$ cat src/rtl/memwb_stage.sv
// ============================================================================
// memwb_stage
// ----------------------------------------------------------------------------
// Memory stage plus the MEM/WB pipeline register of the 5-stage MIPS pipeline.
// Drives the data-cache load/store handshake from the EX/MEM latch outputs,
// stalls the pipeline until the cache answers with dhit, resolves the
// writeback value and registers it for the WB stage. Also owns the sticky
// halt flag and a saturating count of memory-stall cycles.
//
// Optional feature macro: MEMWB_LLSC_EN
//   defined   : LL/SC link register; a failed SC makes no store and writes 0.
//   undefined : no link register; LL is a plain load, SC always stores and
//               always writes 1.
//
// Ports
//   CLK, nRST              clock (rising edge), async active-low reset
//   valid_in               EX/MEM holds a real instruction (0 = bubble)
//   dREN_in, dWEN_in       load / store request (never both)
//   ll_in, sc_in           LL (with dREN_in) / SC (with dWEN_in)
//   dmemaddr_in            effective address (word aligned)
//   dmemstore_in           store data
//   port_o_in              ALU result
//   lui_word_in            LUI immediate word
//   npc_in                 PC+4
//   wdatsel_in             writeback select: 0 ALU, 1 load, 2 LUI, 3 NPC
//   wsel_in, WEN_in        destination register / register write enable
//   halt_in                HALT instruction
//   dmemREN, dmemWEN       data-cache request strobes (combinational)
//   dmemaddr, dmemstore    data-cache address / store data (combinational)
//   dhit, dmemload         cache completion / load data (same cycle)
//   mem_stall              freezes PC, IF/ID, ID/EX and EX/MEM
//   valid_out, WEN_out     registered writeback controls
//   wsel_out, wdat_out     registered destination / writeback data
//   halt_out               sticky halt, to the system
//   stall_cnt              saturating count of memory-stall cycles
// ============================================================================
module memwb_stage (
    input  logic        CLK,
    input  logic        nRST,
    input  logic        valid_in,
    input  logic        dREN_in,
    input  logic        dWEN_in,
    input  logic        ll_in,
    input  logic        sc_in,
    input  logic [31:0] dmemaddr_in,
    input  logic [31:0] dmemstore_in,
    input  logic [31:0] port_o_in,
    input  logic [31:0] lui_word_in,
    input  logic [31:0] npc_in,
    input  logic [1:0]  wdatsel_in,
    input  logic [4:0]  wsel_in,
    input  logic        WEN_in,
    input  logic        halt_in,
    output logic        dmemREN,
    output logic        dmemWEN,
    output logic [31:0] dmemaddr,
    output logic [31:0] dmemstore,
    input  logic        dhit,
    input  logic [31:0] dmemload,
    output logic        mem_stall,
    output logic        valid_out,
    output logic        WEN_out,
    output logic [4:0]  wsel_out,
    output logic [31:0] wdat_out,
    output logic        halt_out,
    output logic [15:0] stall_cnt
);

    typedef enum logic [1:0] {
        RUN    = 2'd0,
        WAIT   = 2'd1,
        HALTED = 2'd2
    } state_t;

    state_t      state_q, state_d;
    logic        valid_q, valid_d;
    logic        wen_q, wen_d;
    logic [4:0]  wsel_q, wsel_d;
    logic [31:0] wdat_q, wdat_d;
    logic        halt_q, halt_d;
    logic [15:0] cnt_q, cnt_d;

    logic        active_s;
    logic        mem_op_s;
    logic        sc_s;
    logic        sc_fail_s;
    logic        ren_s;
    logic        wen_req_s;
    logic        stall_s;
    logic        complete_s;
    logic [31:0] sel_dat_s;

`ifdef MEMWB_LLSC_EN
    logic        link_valid_q, link_valid_d;
    logic [31:0] link_addr_q, link_addr_d;

    // An SC fails unless the link is valid and points at the same word.
    always_comb begin
        sc_fail_s = sc_s & ~(link_valid_q & (link_addr_q == dmemaddr_in));
    end
`else
    // Without the link register LL is an ordinary load and SC never fails.
    logic unused_ll_s;
    assign unused_ll_s = ll_in;

    // SC failure is impossible in this build.
    always_comb begin
        sc_fail_s = 1'b0;
    end
`endif

    // Request path: combinational from the EX/MEM inputs; reset and the
    // halted state both drop the request immediately.
    always_comb begin
        active_s   = nRST & (state_q != HALTED);
        mem_op_s   = active_s & valid_in & (dREN_in | dWEN_in);
        sc_s       = sc_in & dWEN_in;
        ren_s      = mem_op_s & dREN_in;
        wen_req_s  = mem_op_s & dWEN_in & ~sc_fail_s;
        stall_s    = (ren_s | wen_req_s) & ~dhit;
        // A failed SC issues no request, so it completes without dhit.
        complete_s = active_s & valid_in & (~mem_op_s | dhit | sc_fail_s);
        dmemREN    = ren_s;
        dmemWEN    = wen_req_s;
        dmemaddr   = dmemaddr_in;
        dmemstore  = dmemstore_in;
        mem_stall  = stall_s;
    end

    // Writeback data select; SC replaces the value with its success flag.
    always_comb begin
        sel_dat_s = port_o_in;
        case (wdatsel_in)
            2'd0:    sel_dat_s = port_o_in;
            2'd1:    sel_dat_s = dmemload;
            2'd2:    sel_dat_s = lui_word_in;
            2'd3:    sel_dat_s = npc_in;
            default: sel_dat_s = port_o_in;
        endcase
        if (sc_s) begin
            sel_dat_s = sc_fail_s ? 32'd0 : 32'd1;
        end else begin
            sel_dat_s = sel_dat_s;
        end
    end

    // Next-state and MEM/WB register next values.
    always_comb begin
        state_d = state_q;
        valid_d = complete_s;
        wen_d   = complete_s & WEN_in;
        wsel_d  = wsel_q;
        wdat_d  = wdat_q;
        halt_d  = halt_q | (complete_s & halt_in);
        cnt_d   = cnt_q;

        if (complete_s) begin
            wsel_d = wsel_in;
            wdat_d = sel_dat_s;
        end else begin
            wsel_d = wsel_q;
            wdat_d = wdat_q;
        end

        if (stall_s && (cnt_q != 16'hFFFF)) begin
            cnt_d = cnt_q + 16'd1;
        end else begin
            cnt_d = cnt_q;
        end

        case (state_q)
            RUN, WAIT: begin
                if (complete_s && halt_in) begin
                    state_d = HALTED;
                end else if (stall_s) begin
                    state_d = WAIT;
                end else begin
                    state_d = RUN;
                end
            end
            HALTED:  state_d = HALTED;
            default: state_d = RUN;
        endcase
    end

`ifdef MEMWB_LLSC_EN
    // Link register update: LL sets it, any SC clears it, and a completed
    // store to the linked word clears it.
    always_comb begin
        link_valid_d = link_valid_q;
        link_addr_d  = link_addr_q;
        if (complete_s && ll_in && dREN_in) begin
            link_valid_d = 1'b1;
            link_addr_d  = dmemaddr_in;
        end else if (complete_s && sc_s) begin
            link_valid_d = 1'b0;
        end else if (complete_s && dWEN_in && (dmemaddr_in == link_addr_q)) begin
            link_valid_d = 1'b0;
        end else begin
            link_valid_d = link_valid_q;
        end
    end

    // Link register flops.
    always_ff @(posedge CLK or negedge nRST) begin
        if (!nRST) begin
            link_valid_q <= 1'b0;
            link_addr_q  <= 32'd0;
        end else begin
            link_valid_q <= link_valid_d;
            link_addr_q  <= link_addr_d;
        end
    end
`endif

    // State, MEM/WB register, halt flag and stall counter flops.
    always_ff @(posedge CLK or negedge nRST) begin
        if (!nRST) begin
            state_q <= RUN;
            valid_q <= 1'b0;
            wen_q   <= 1'b0;
            wsel_q  <= 5'd0;
            wdat_q  <= 32'd0;
            halt_q  <= 1'b0;
            cnt_q   <= 16'd0;
        end else begin
            state_q <= state_d;
            valid_q <= valid_d;
            wen_q   <= wen_d;
            wsel_q  <= wsel_d;
            wdat_q  <= wdat_d;
            halt_q  <= halt_d;
            cnt_q   <= cnt_d;
        end
    end

    assign valid_out = valid_q;
    assign WEN_out   = wen_q;
    assign wsel_out  = wsel_q;
    assign wdat_out  = wdat_q;
    assign halt_out  = halt_q;
    assign stall_cnt = cnt_q;

endmodule

$ cat config.mk
export PLATFORM = asap7
export DESIGN_NAME = memwb_stage
export DESIGN_NICKNAME = d
export VERILOG_FILES = /design/src/rtl/memwb_stage.sv
export SDC_FILE = /design/constraint.sdc
export NUM_CORES = 1
export LEC_CHECK = 0
export ABC_AREA = 1
export ABC_CLOCK_PERIOD_IN_PS = 267
export BUFFER_PORTS_ARGS = -buffer_cell BUFx2_ASAP7_75t_R
export CAP_MARGIN = 25
export CORE_UTILIZATION = 30
export CORNER = TC
export DETAILED_ROUTE_END_ITERATION = 8
export PLACE_DENSITY_LB_ADDON = 0.15
export SKIP_LAST_GASP = 1
export SYNTH_ARGS = -nofsm -noshare
export SYNTH_HDL_FRONTEND = slang
export SYNTH_SLANG_ARGS = --single-unit
$ cat constraint.sdc
# times in ps, capacitances in fF
create_clock -name CLK -period 267 [get_ports CLK]
set_input_delay 53.4 -clock CLK [delete_from_list [all_inputs] [get_ports CLK]]
set_output_delay 53.4 -clock CLK [all_outputs]
set_load 2 [all_outputs]
==> impl_results.md, run 1 <==
- Status: complete, no violations
- CTS tree: done
- RSZ-0062 raised after global routing: yes
- Area of the core: 221 um^2
- Dpl cells: ~870
- Fmax: about 3.8 GHz
- Delay-heaviest family, CP: simple AND/OR/NAND/NOR gates
- WP data required: 214 ps
- Initial core utilization: 0.304
- Syn-to-layout area delta: 32.7%
- Leakage: about 71 nW
- Clock latency on the worst-skew pair: approximately 61 ps
- Die Y: 17.0 um
- Vias in the first global route: between 5000 and 6000
- Headroom to the max-slew limit: 0.397
- Final Hold Fails: 0
- Largest family of logic cells by synthesized area: simple AND/OR/NAND/NOR gates
- CTS Hold Bufs: 0
- Grt total ovfl: 0
- Setup Skew: 3.41 ps
- TritonCTS Buffers: 9
- M2 wire length: between 600 and 700 um
- Design area: 89.3 um^2
- Clk buf depth: 2
- Worst path buffer plus inverter count: 1
- Row cnt: 55
- Share of layout cells above drive strength 1: 0.458
- Worst-path clk slew: 20 ps
- Final #Nets: roughly 1000
- CP Data Arrival Time: approximately 210 ps
- Iter 0 DRT Violations: 40
- Syn avg cell area: 0.119 um^2
- Placer Congestion: roughly 0.55
- Final slew viol count: 0
- DIE WIDTH: ~17 um
- TritonRoute pass-1 iters: 3
- Critical-path maximum fanout: 4
- Startpoint types: register
- Routed WL: between 1500 and 2000 um
- CTS sink cnt: between 50 and 60
- Hold WC Path Type: input pin to register
- Buffers added on ports: about 200
- Compound-gate portion of the synthesized area: 0.242
- Adder-cell share of the synthesized area: 0
- CP Class: register to primary output
- Synth Register Bits: 58
- Pwr Density: around 15000 nW/um^2
- Worst-Margin Slew: slightly below 200 ps
- Largest net degree at the start of global routing: 59
- # setup viols final: 0
- First-pass GRT wire length: around 2700 um
- Post-DR wirelength/cell: 2.05 um
- Post-DP HPWL: about 1400 um
- Synth Warn #: 1
- Wire length on M4: 250 um
- # IOs: about 330
- Worst setup margin: 2.33 ps
- Seq/Total Area, Yosys: 0.327
- Simple-gate area share of the yosys netlist: 0.244
- Max Cap Viol: 0
- Critical-path top delay cell: DFFASRHQNx1
- Post-Layout Cell Count: 900
- Crit end category: primary output
- Fin crit period: about 260 ps
- H-Tree Depth: 3
- Antenna viol nets, final: 0
- Syn Inst Count: roughly 560
- Netlist cell types: 30
- Die Area: a little under 300 um^2
- DR vias/cell: slightly above 6
- Worst path max stage delay: 65 ps
- XOR/XNOR Fraction of Synth Area: 0.0238
- M3 wire length: 811 um
- Clock Tree Root: BUFx4
- Synthesized cell area: between 60 and 70 um^2
- Worst-path cell chain: NOR2x1 > NOR2x2 > AND2x2 > BUFx3
- VDD IR max: 5240 uV
- Fin crit share: 0.991
- Placed Area: ~84 um^2
- ANT cells: 0
- Pre-CTS WS: -1.74 ps
- GRT Total Usage: 0.0759
- Post-route DRC: 0
- DR vias: approximately 5500
[per-stage QoR]
stage / hold slack, ps / utilization / setup TNS (ps) / power, mW
global placement: 58.2 / 0.378 / -5.50 / 1.08
finish: 9.64 / 0.404 / 0 / 1.33
global route: 2.23 / 0.404 / -50.9 / 1.40
detailed placement: 58.6 / 0.378 / -10.0 / 1.08
CTS: 5.50 / 0.392 / -24.5 / 1.31
floorplan: 32.2 / - / 0 / 0.886
[worst reg2reg max path, stage delays in order, from the launching register on]
cell and delay [ps]:
DFFASRHQNx1 65, NOR2x1 24, NOR2x2 19, BUFx6f 21
BUFx6f 17, NAND2x2 11, AOI21x1 17, BUFx3 29
INVx5 17, NAND2x1 13, NAND2x1 13
[worst paths after layout]
path / startpoint / slack, ps / end / cells after the start
max: state_q[1] / 2 / dmemWEN / 4
min: WEN_in / 10 / WEN_out / 2
max reg2reg: state_q[1] / 2 / stall_cnt[9] / 10
min reg2reg: wdat_out[30] / 59 / wdat_out[30] / 1
max in group asynchronous: nRST / 178 / wdat_out[6] / 2
min in group asynchronous: nRST / 38 / stall_cnt[9] / 2
[power breakdown]
| group | switching, mW | leakage [nW] | total, mW | internal [mW] |
|---|---|---|---|---|
| sequential | 0.0474 | 9.50 | 0.422 | 0.375 |
| clock | 0.0953 | 2.24 | 0.214 | 0.118 |
| combinational | 0.379 | 59.4 | 0.699 | 0.319 |
| total | 0.522 | 71.2 | 1.33 | 0.812 |
[logic make-up (layout without fill, tap and decap cells)]
| logic type | Yosys count | after routing |
|---|---|---|
| AND/OR/NAND/NOR | 175 | 175 |
| buffers and inverters | 175 | 344 |
| AO/OA/AOI/OAI | 145 | 145 |
| flip-flops | 58 | 58 |
| XOR/XNOR | 10 | 10 |
| other | 1 | 58 |
[sequential cells by signal, indices dropped and copies added, names as in the netlist]
signal and count:
state_q 2, stall_cnt 16, WEN_out 1, valid_out 1, halt_out 1, wsel_out 5
wdat_out 32
[layout by cell type, fill, tap and decap left out, drive strengths merged]
| cell type | instances |
|---|---|
| NAND2 | 93 |
| INV | 83 |
| AND4 | 13 |
| OA21 | 49 |
| AO21 | 8 |
| OAI22 | 1 |
| OR2 | 1 |
| NAND3 | 3 |
| AOI21 | 10 |
| NOR2 | 34 |
| NOR3 | 3 |
| OAI21 | 58 |
| AO22 | 18 |
| BUF | 261 |
| AND3 | 1 |
| DFFASRHQN | 58 |
| TIEHI | 58 |
| OR3 | 16 |
| AND2 | 10 |
| XOR2 | 10 |
| AOI22 | 1 |
| OR4 | 1 |
[cell usage after synthesis (all sizes together)]
master      n  area share
XOR2       10       0.024
DFFASRHQN  58        0.33
OR2         1      0.0013
NOR3        3      0.0071
AND2       10       0.013
AND4       13       0.020
AO21        8       0.010
OA21       49       0.074
TIEHI       1     0.00065
NAND2      93        0.13
NAND3       3      0.0071
OR4         1      0.0015
AOI21      10       0.017
OAI22       1      0.0022
AND3        1      0.0013
INV        82       0.054
NOR2       34       0.047
AO22       18       0.035
BUF        93        0.11
OAI21      58        0.10
AOI22       1      0.0022
OR3        16       0.021
[layout make-up]
| class | instances | area [um^2] |
|---|---|---|
| fillers | 1205 | 132 |
| tie cells | 58 | 2.54 |
| multi-input cells | 330 | 35.4 |
| clock buffers | 14 | 1.72 |
| well taps | 110 | 3.21 |
| inverters | 82 | 3.72 |
| flip-flops and latches | 58 | 22.0 |
| clock inverters | 1 | 0.0729 |
| repair buffers | 247 | 20.7 |
[layer usage]
metal	share of wire	global-route usage
M7	0	0
M6	0.0092	0.00836
M5	0.063	0.0306
M4	0.14	0.0517
M3	0.44	0.138
M2	0.35	0.151
[repair_timing]
action / in CTS / in global routing
endpoints found under the setup margin: 13 / 46
gates resized for setup: 13 / 41
cloned: 0 / 5
pin swaps: 4 / 10
setup buffers: 7 / 1
No activity file was read; power rests on OpenSTA's default activity.
==> run 2, diff against run 1 <==
--- a/config.mk
+++ b/config.mk
@@ -9,7 +9,9 @@
 export ABC_CLOCK_PERIOD_IN_PS = 267
 export BUFFER_PORTS_ARGS = -buffer_cell BUFx2_ASAP7_75t_R
 export CAP_MARGIN = 25
-export CORE_UTILIZATION = 30
+export CELL_PAD_IN_SITES_DETAIL_PLACEMENT = 1
+export CELL_PAD_IN_SITES_GLOBAL_PLACEMENT = 2
+export CORE_UTILIZATION = 23
 export CORNER = TC
 export DETAILED_ROUTE_END_ITERATION = 8
 export PLACE_DENSITY_LB_ADDON = 0.15
==> run 2 against run 1 <==
The run now ends with setup timing unresolved; combinational power decreased by 2%; flip-flop and latch count unchanged; largest power group unchanged; via count did not move; first-iteration DRC count is 13% higher; global-route usage fell by 0.88 points.
==> impl_results.md, run 2 (synthesized netlist as in run 1, its figures left out) <==
- Status: finished, violations left (was complete, no violations)
- Failing checks: setup timing
- Post-DR wirelength/cell: 2.20 um (was 2.05 um)
- Sw power: 521 uW (was 522 uW)
- VDD IR max: 2900 uV (was 5240 uV)
- TNS Setup: -37.9 ps (was 0 ps)
- GRT Total Usage: 0.0672 (was 0.0759)
- Clock latency on the worst-skew pair: 63 ps (was 61 ps)
- Worst hold endpoint: WEN_out (unchanged)
- # IOs: 332 (unchanged)
- CTS tree: done (unchanged)
- ANT cells: 0 (unchanged)
- RSZ-0062 raised after global routing: yes (unchanged)
- Vias in the first global route: 5640 (was 5531)
- Hold WC Path Type: input pin to register (unchanged)
- TritonRoute pass-1 iters: 2 (was 3)
- Hold depth: 2 (unchanged)
- Critical-path maximum fanout: 4 (unchanged)
- Startpoint types: register (unchanged)
- Final slew viol count: 0 (unchanged)
- Leakage: 69.3 nW (was 71.2 nW)
- Combinational share of power: 0.529 (was 0.524)
- DIE WIDTH: 19.1 um (was 17.0 um)
- Worst setup margin: -13.6 ps (was 2.33 ps)
- Final Hold Slack: 7.82 ps (was 9.64 ps)
- Worst-Margin Slew: 113 ps (was 193 ps)
- Antenna viol nets, final: 0 (unchanged)
- Sequential share of power: 0.325 (was 0.316)
- Placer Congestion: 0.536 (was 0.550)
- Syn-to-layout area delta: 31.6% (was 32.7%)
- Largest register FFs: 32 (unchanged)
- Clk buf depth: 2 (unchanged)
- CP Data Arrival Time: 227 ps (was 211 ps)
- Post-route DRC: 0 (unchanged)
- Most frequent cells in the layout: BUFx2, NAND2x1, INVx1 (was BUFx2, INVx1, NAND2x1)
- Row cnt: 63 (was 55)
- Worst Reg-to-Reg Cells: 9 (was 10)
- Buffers added on ports: 202 (unchanged)
- Area of the multi-input gates: 34.7 um^2 (was 35.4 um^2)
- H-Tree Depth: 3 (unchanged)
- Post-DP HPWL: 1620 um (was 1410 um)
- Share of layout cells above drive strength 1: 0.441 (was 0.458)
- DR vias/cell: 5.99 (was 6.11)
- Headroom to the max-slew limit: 0.648 (was 0.397)
- Largest net degree at the start of global routing: 59 (unchanged)
- Die Y: 19.1 um (was 17.0 um)
- CP Class: register to primary output (unchanged)
- FF-to-FF End: stall_cnt[13] (was stall_cnt[9])
- Setup Skew: 4.44 ps (was 3.41 ps)
- Crit end category: primary output (unchanged)
- WP data required: 214 ps (about the same)
- Fmax: 3.56 GHz (was 3.78 GHz)
- Worst R2R Setup Slack: 3 ps (was 2 ps)
- Die Area: 365 um^2 (was 288 um^2)
- Initial core utilization: 0.232 (was 0.304)
- Iter 0 DRT Violations: 45 (was 40)
- Sw Ratio: 0.402 (was 0.391)
- Fin crit share: 1.05 (was 0.991)
- Worst-path clk slew: 22 ps (was 20 ps)
- Area of the core: 290 um^2 (was 221 um^2)
- Fin crit period: 281 ps (was 265 ps)
- # setup viols final: 3 (was 0)
- Clk network pwr share: 0.146 (was 0.160)
- Final core utilization: 0.305 (was 0.404)
- Grt total ovfl: 0 (unchanged)
- Fillcell total: 1725 (was 1205)
- Pwr Density: 14600 nW/um^2 (was 14900 nW/um^2)
- CTS sink cnt: 58 (unchanged)
- Final #Nets: 996 (was 995)
- Max Cap Viol: 0 (unchanged)
- Final Hold Fails: 0 (unchanged)
- Design area: 88.6 um^2 (was 89.3 um^2)
- First-pass GRT wire length: 3030 um (was 2730 um)
- Sequential Area: 22.0 um^2 (unchanged)
- Placed Area: 84.9 um^2 (was 83.7 um^2)
- TritonCTS Buffers: 9 (unchanged)
- Pint: 776 uW (was 812 uW)
- Routed WL: 2020 um (was 1850 um)
- Critical R2R Launch: state_q[0] (was state_q[1])
- Post-layout power: 1.30 mW (was 1.33 mW)
- Commonest non-fill, non-tap cell in the layout: BUFx2 (unchanged)
- Hold Startpoint: WEN_in (unchanged)
- DR vias: 5498 (unchanged)
- Clock Tree Root: BUFx4 (unchanged)
## run 2: cell types whose count changed in the layout (fill, tap and decap cells not counted), moves of 2 or more
| cell | before | now |
|---|---|---|
| NAND2x1 | 73 | 85 |
| BUFx8 | 3 | 1 |
| AND2x4 | 1 | 3 |
| BUFx4f | 3 | 1 |
| AND2x2 | 9 | 7 |
| NAND2x2 | 20 | 8 |
| BUFx3 | 27 | 29 |
| BUFx6f | 11 | 14 |
| NOR2x2 | 6 | 3 |
| INVx4 | 1 | 4 |
| NOR2x1 | 28 | 31 |
## run 2: worst max-delay path: stages, from the launching register on
cell and delay (ps):
DFFASRHQNx1 66, NOR2x1 25, NOR2x2 15, BUFx6f 21
AND2x4 19, BUFx6f 17
## run 2: routing by layer
| metal | wire length (um) | vias to the layer above | track usage | share of wire |
|---|---|---|---|---|
| M6 | 11 | 0 | 0.00464 | 0.0054 |
| M2 | 757 | 2828 | 0.136 | 0.37 |
| M4 | 233 | 190 | 0.0407 | 0.12 |
| M3 | 874 | 317 | 0.123 | 0.43 |
| M5 | 145 | 40 | 0.0293 | 0.072 |
| M1 | - | 2123 | - | - |
| M7 | 0 | - | 0 | 0 |
## run 2: cell type report
class / instances / share of cell area
Tie cell: 58 / 0.0286
Clock inverter: 4 / 0.00362
Multi-Input combinational cell: 330 / 0.391
Inverter: 82 / 0.0418
Sequential cell: 58 / 0.248
Timing Repair Buffer: 248 / 0.231
Clock buffer: 12 / 0.0140
Tap cell: 126 / 0.0415
## run 2: worst max path at each step
stage                             from            to  slack, ps  depth (start not counted)
after floorplan           stall_cnt[3]  stall_cnt[1]          3                          8
after global placement            nRST  wdat_out[19]          5                          9
after detailed placement          nRST  wdat_out[18]          5                          9
after CTS                   state_q[1]     mem_stall        -19                          5
after global routing        state_q[1]     mem_stall        -26                          5
final                       state_q[1]     mem_stall        -14                          5
## run 2: metrics by stage
stage | instances | setup slack [ps]
after floorplan | 621 | 2.94
after global placement | 895 | 5.45
after detailed placement | 895 | 4.92
after CTS | 914 | -18.8
after global routing | 918 | -26.1
final | 918 | -13.6
## run 2: timing repair
action	4_1_cts	5_1_grt
resized for setup	14	21
endpoints found under the setup margin	4	33
pin swaps	1	1
hold buffers	0	0
gates cloned	0	2
setup buffers	3	2
## run 2: power by group through the flow
stage / combinational (mW) / sequential, mW / clock, mW
floorplan: 0.449 / 0.437 / 0
global placement: 0.664 / 0.429 / 0
detailed placement: 0.667 / 0.431 / 0
CTS: 0.678 / 0.423 / 0.197
global route: 0.731 / 0.427 / 0.203
finish: 0.686 / 0.422 / 0.189
==> run 3, diff against run 2 <==
--- a/config.mk
+++ b/config.mk
@@ -9,12 +9,10 @@
 export ABC_CLOCK_PERIOD_IN_PS = 267
 export BUFFER_PORTS_ARGS = -buffer_cell BUFx2_ASAP7_75t_R
 export CAP_MARGIN = 25
-export CELL_PAD_IN_SITES_DETAIL_PLACEMENT = 1
-export CELL_PAD_IN_SITES_GLOBAL_PLACEMENT = 2
-export CORE_UTILIZATION = 23
+export CORE_UTILIZATION = 30
 export CORNER = TC
 export DETAILED_ROUTE_END_ITERATION = 8
-export PLACE_DENSITY_LB_ADDON = 0.15
+export PLACE_DENSITY = 0.66
 export SKIP_LAST_GASP = 1
 export SYNTH_ARGS = -nofsm -noshare
 export SYNTH_HDL_FRONTEND = slang
==> run 3 against run 2 <==
The flow now finishes without violations; cell area decreased by 0.69%; clock skew rose by 0.56 ps; worst setup slack gained 14 ps; highest routed layer unchanged; largest cell class unchanged.
==> impl_results.md, run 3 (synthesized netlist as in run 1, its figures left out) <==
- Headroom to the max-slew limit: 0.657 (was 0.648)
- TritonCTS Buffers: 9 (unchanged)
- Hold depth: 2 (unchanged)
- Worst-Margin Slew: 110 ps (was 113 ps)
- # IOs: 332 (unchanged)
- DR vias/cell: 6.09 (was 5.99)
- Critical-path maximum fanout: 4 (unchanged)
- Sw Ratio: 0.386 (was 0.402)
- Pint: 813 uW (was 776 uW)
- Worst Reg-to-Reg Cells: 9 (unchanged)
- CTS Hold Bufs: 0 (unchanged)
- VDD IR max: 5200 uV (was 2900 uV)
- First-pass GRT wire length: 2680 um (was 3030 um)
- Post-DP HPWL: 1370 um (was 1620 um)
- Initial core utilization: 0.304 (was 0.232)
- Dpl cells: 875 (was 895)
- Buffers added on ports: 202 (unchanged)
- Placer Congestion: 0.570 (was 0.536)
- TNS Setup: 0 ps (was -37.9 ps)
- Worst path buffer plus inverter count: 1 (was 2)
- Worst setup margin: 0.287 ps (was -13.6 ps)
- Most frequent cells in the layout: BUFx2, NAND2x1, INVx1 (unchanged)
- Critical-path top delay cell: DFFASRHQNx1 (unchanged)
- Area of the multi-input gates: 34.5 um^2 (was 34.7 um^2)
- Pwr Density: 15100 nW/um^2 (was 14600 nW/um^2)
- Final Hold Fails: 0 (unchanged)
- Startpoint types: register (unchanged)
- Crit end category: primary output (unchanged)
- DIE WIDTH: 17.0 um (was 19.1 um)
- FF-to-FF End: wdat_out[0] (was stall_cnt[13])
- Worst-path clk slew: 21 ps (was 22 ps)
- Antenna viol nets, final: 0 (unchanged)
- Delay-heaviest family, CP: simple AND/OR/NAND/NOR gates (was flip-flops)
- Worst-path cell chain: NOR2x1 > NOR2x2 > AND2x2 > BUFx3 (was NOR2x1 > NOR2x2 > BUFx6f > AND2x4 > BUFx6f)
- Clock latency on the worst-skew pair: 63 ps (about the same)
- CP Data Arrival Time: 213 ps (was 227 ps)
- GRT Total Usage: 0.0748 (was 0.0672)
- Post-DR wirelength/cell: 1.98 um (was 2.20 um)
- Largest register FFs: 32 (unchanged)
- Syn-to-layout area delta: 30.6% (was 31.6%)
- ANT cells: 0 (unchanged)
- Status: complete, no violations (was finished, violations left)
- TritonRoute pass-1 iters: 4 (was 2)
- Post-route DRC: 0 (unchanged)
- Fin crit share: 0.999 (was 1.05)
- H-Tree Depth: 3 (unchanged)
- Fmax: 3.75 GHz (was 3.56 GHz)
- Placed Area: 83.9 um^2 (was 84.9 um^2)
- Worst path max stage delay: 66 ps (about the same)
- Hold WC Path Type: input pin to register (unchanged)
- Iter 0 DRT Violations: 69 (was 45)
- # setup viols final: 0 (was 3)
- Clk buf depth: 2 (unchanged)
- Fin crit period: 267 ps (was 281 ps)
- Final slew viol count: 0 (unchanged)
- WP data required: 214 ps (about the same)
- Grt total ovfl: 0 (unchanged)
- Row cnt: 55 (was 63)
- Share of layout cells above drive strength 1: 0.439 (was 0.441)
- Pre-CTS WS: 3.53 ps (was 4.92 ps)
- Max Cap Viol: 0 (unchanged)
- CTS sink cnt: 58 (unchanged)
- RSZ-0062 raised after global routing: yes (unchanged)
- Die Area: 288 um^2 (was 365 um^2)
- Largest net degree at the start of global routing: 59 (unchanged)
- Final core utilization: 0.397 (was 0.305)
- Critical R2R Launch: state_q[1] (was state_q[0])
- Leakage: 68.6 nW (was 69.3 nW)
- DR vias: 5490 (was 5498)
- Worst R2R Setup Slack: 12 ps (was 3 ps)
- Final #Nets: 995 (was 996)
- Final Hold Slack: 8.89 ps (was 7.82 ps)
- Clk network pwr share: 0.178 (was 0.146)
- Post-Layout Cell Count: 901 (was 918)
- Worst hold endpoint: wsel_out[1] (was WEN_out)
- Design area: 88.0 um^2 (was 88.6 um^2)
- Setup Skew: 5.01 ps (was 4.44 ps)
- CTS tree: done (unchanged)
- CP Depth: 4 (was 5)
- Vias in the first global route: 5381 (was 5640)
- Sequential share of power: 0.318 (was 0.325)
- CP Class: register to primary output (unchanged)
- Post-layout power: 1.33 mW (was 1.30 mW)
- Fillcell total: 1149 (was 1725)
- Routed WL: 1790 um (was 2020 um)
- Hold Startpoint: wsel_in[1] (was WEN_in)
- Sequential Area: 22.0 um^2 (unchanged)
- Area of the core: 221 um^2 (was 290 um^2)
- Commonest non-fill, non-tap cell in the layout: BUFx2 (unchanged)
- Die Y: 17.0 um (was 19.1 um)
- Combinational share of power: 0.504 (was 0.529)
- Clock Tree Root: BUFx4 (unchanged)
- Sw power: 512 uW (was 521 uW)
## run 3: cell types whose count changed in the layout (fill, tap and decap cells not counted), sizes merged
cell	previous run	this run
INV	86	84
BUF	260	261
## run 3: metal layers
metal	track usage	up-vias	wire length, um
M7	0	-	0
M6	0.00880	0	17
M5	0.0306	50	126
M4	0.0461	182	235
M3	0.137	348	771
M2	0.152	2789	638
M1	-	2121	-
## run 3: timing repair
action	in CTS	in global routing
cloned	0	5
gates resized for setup	7	25
pin swaps	4	1
setup buffers	4	1
endpoints found under the setup margin	4	48
## run 3: worst max path at each step
stage,end,from,slack [ps]
2_1_floorplan,stall_cnt[1],stall_cnt[3],3
3_3_place_gp,wdat_out[25],nRST,4
3_5_place_dp,wdat_out[19],nRST,4
4_1_cts,dmemWEN,state_q[0],-4
5_1_grt,dmemWEN,state_q[0],-13
6_report,dmemWEN,state_q[1],0.3
## run 3: worst reg2reg max path: stages (launching register included)
cell	delay, ps
DFFASRHQNx1	66
NOR2x1	25
NOR2x2	19
BUFx3	26
INVx2	11
NOR2x2	17
INVx5	25
BUFx12f	24
AOI21x1	14
AOI21x1	13
## run 3: layout make-up
| type | count | area share |
|---|---|---|
| Clock buffer | 14 | 0.0214 |
| Clock inverter | 2 | 0.00182 |
| Inverter | 82 | 0.0423 |
| Multi-Input combinational cell | 330 | 0.392 |
| Sequential cell | 58 | 0.250 |
| Tap cell | 110 | 0.0365 |
| Tie cell | 58 | 0.0288 |
| Timing Repair Buffer | 247 | 0.227 |
## run 3: power by group through the flow
stage | logic (mW) | registers, mW | clock network, mW
final | 0.668 | 0.421 | 0.236
after global routing | 0.708 | 0.426 | 0.250
after CTS | 0.663 | 0.421 | 0.242
after detailed placement | 0.654 | 0.429 | 0
after global placement | 0.651 | 0.428 | 0
after floorplan | 0.449 | 0.437 | 0
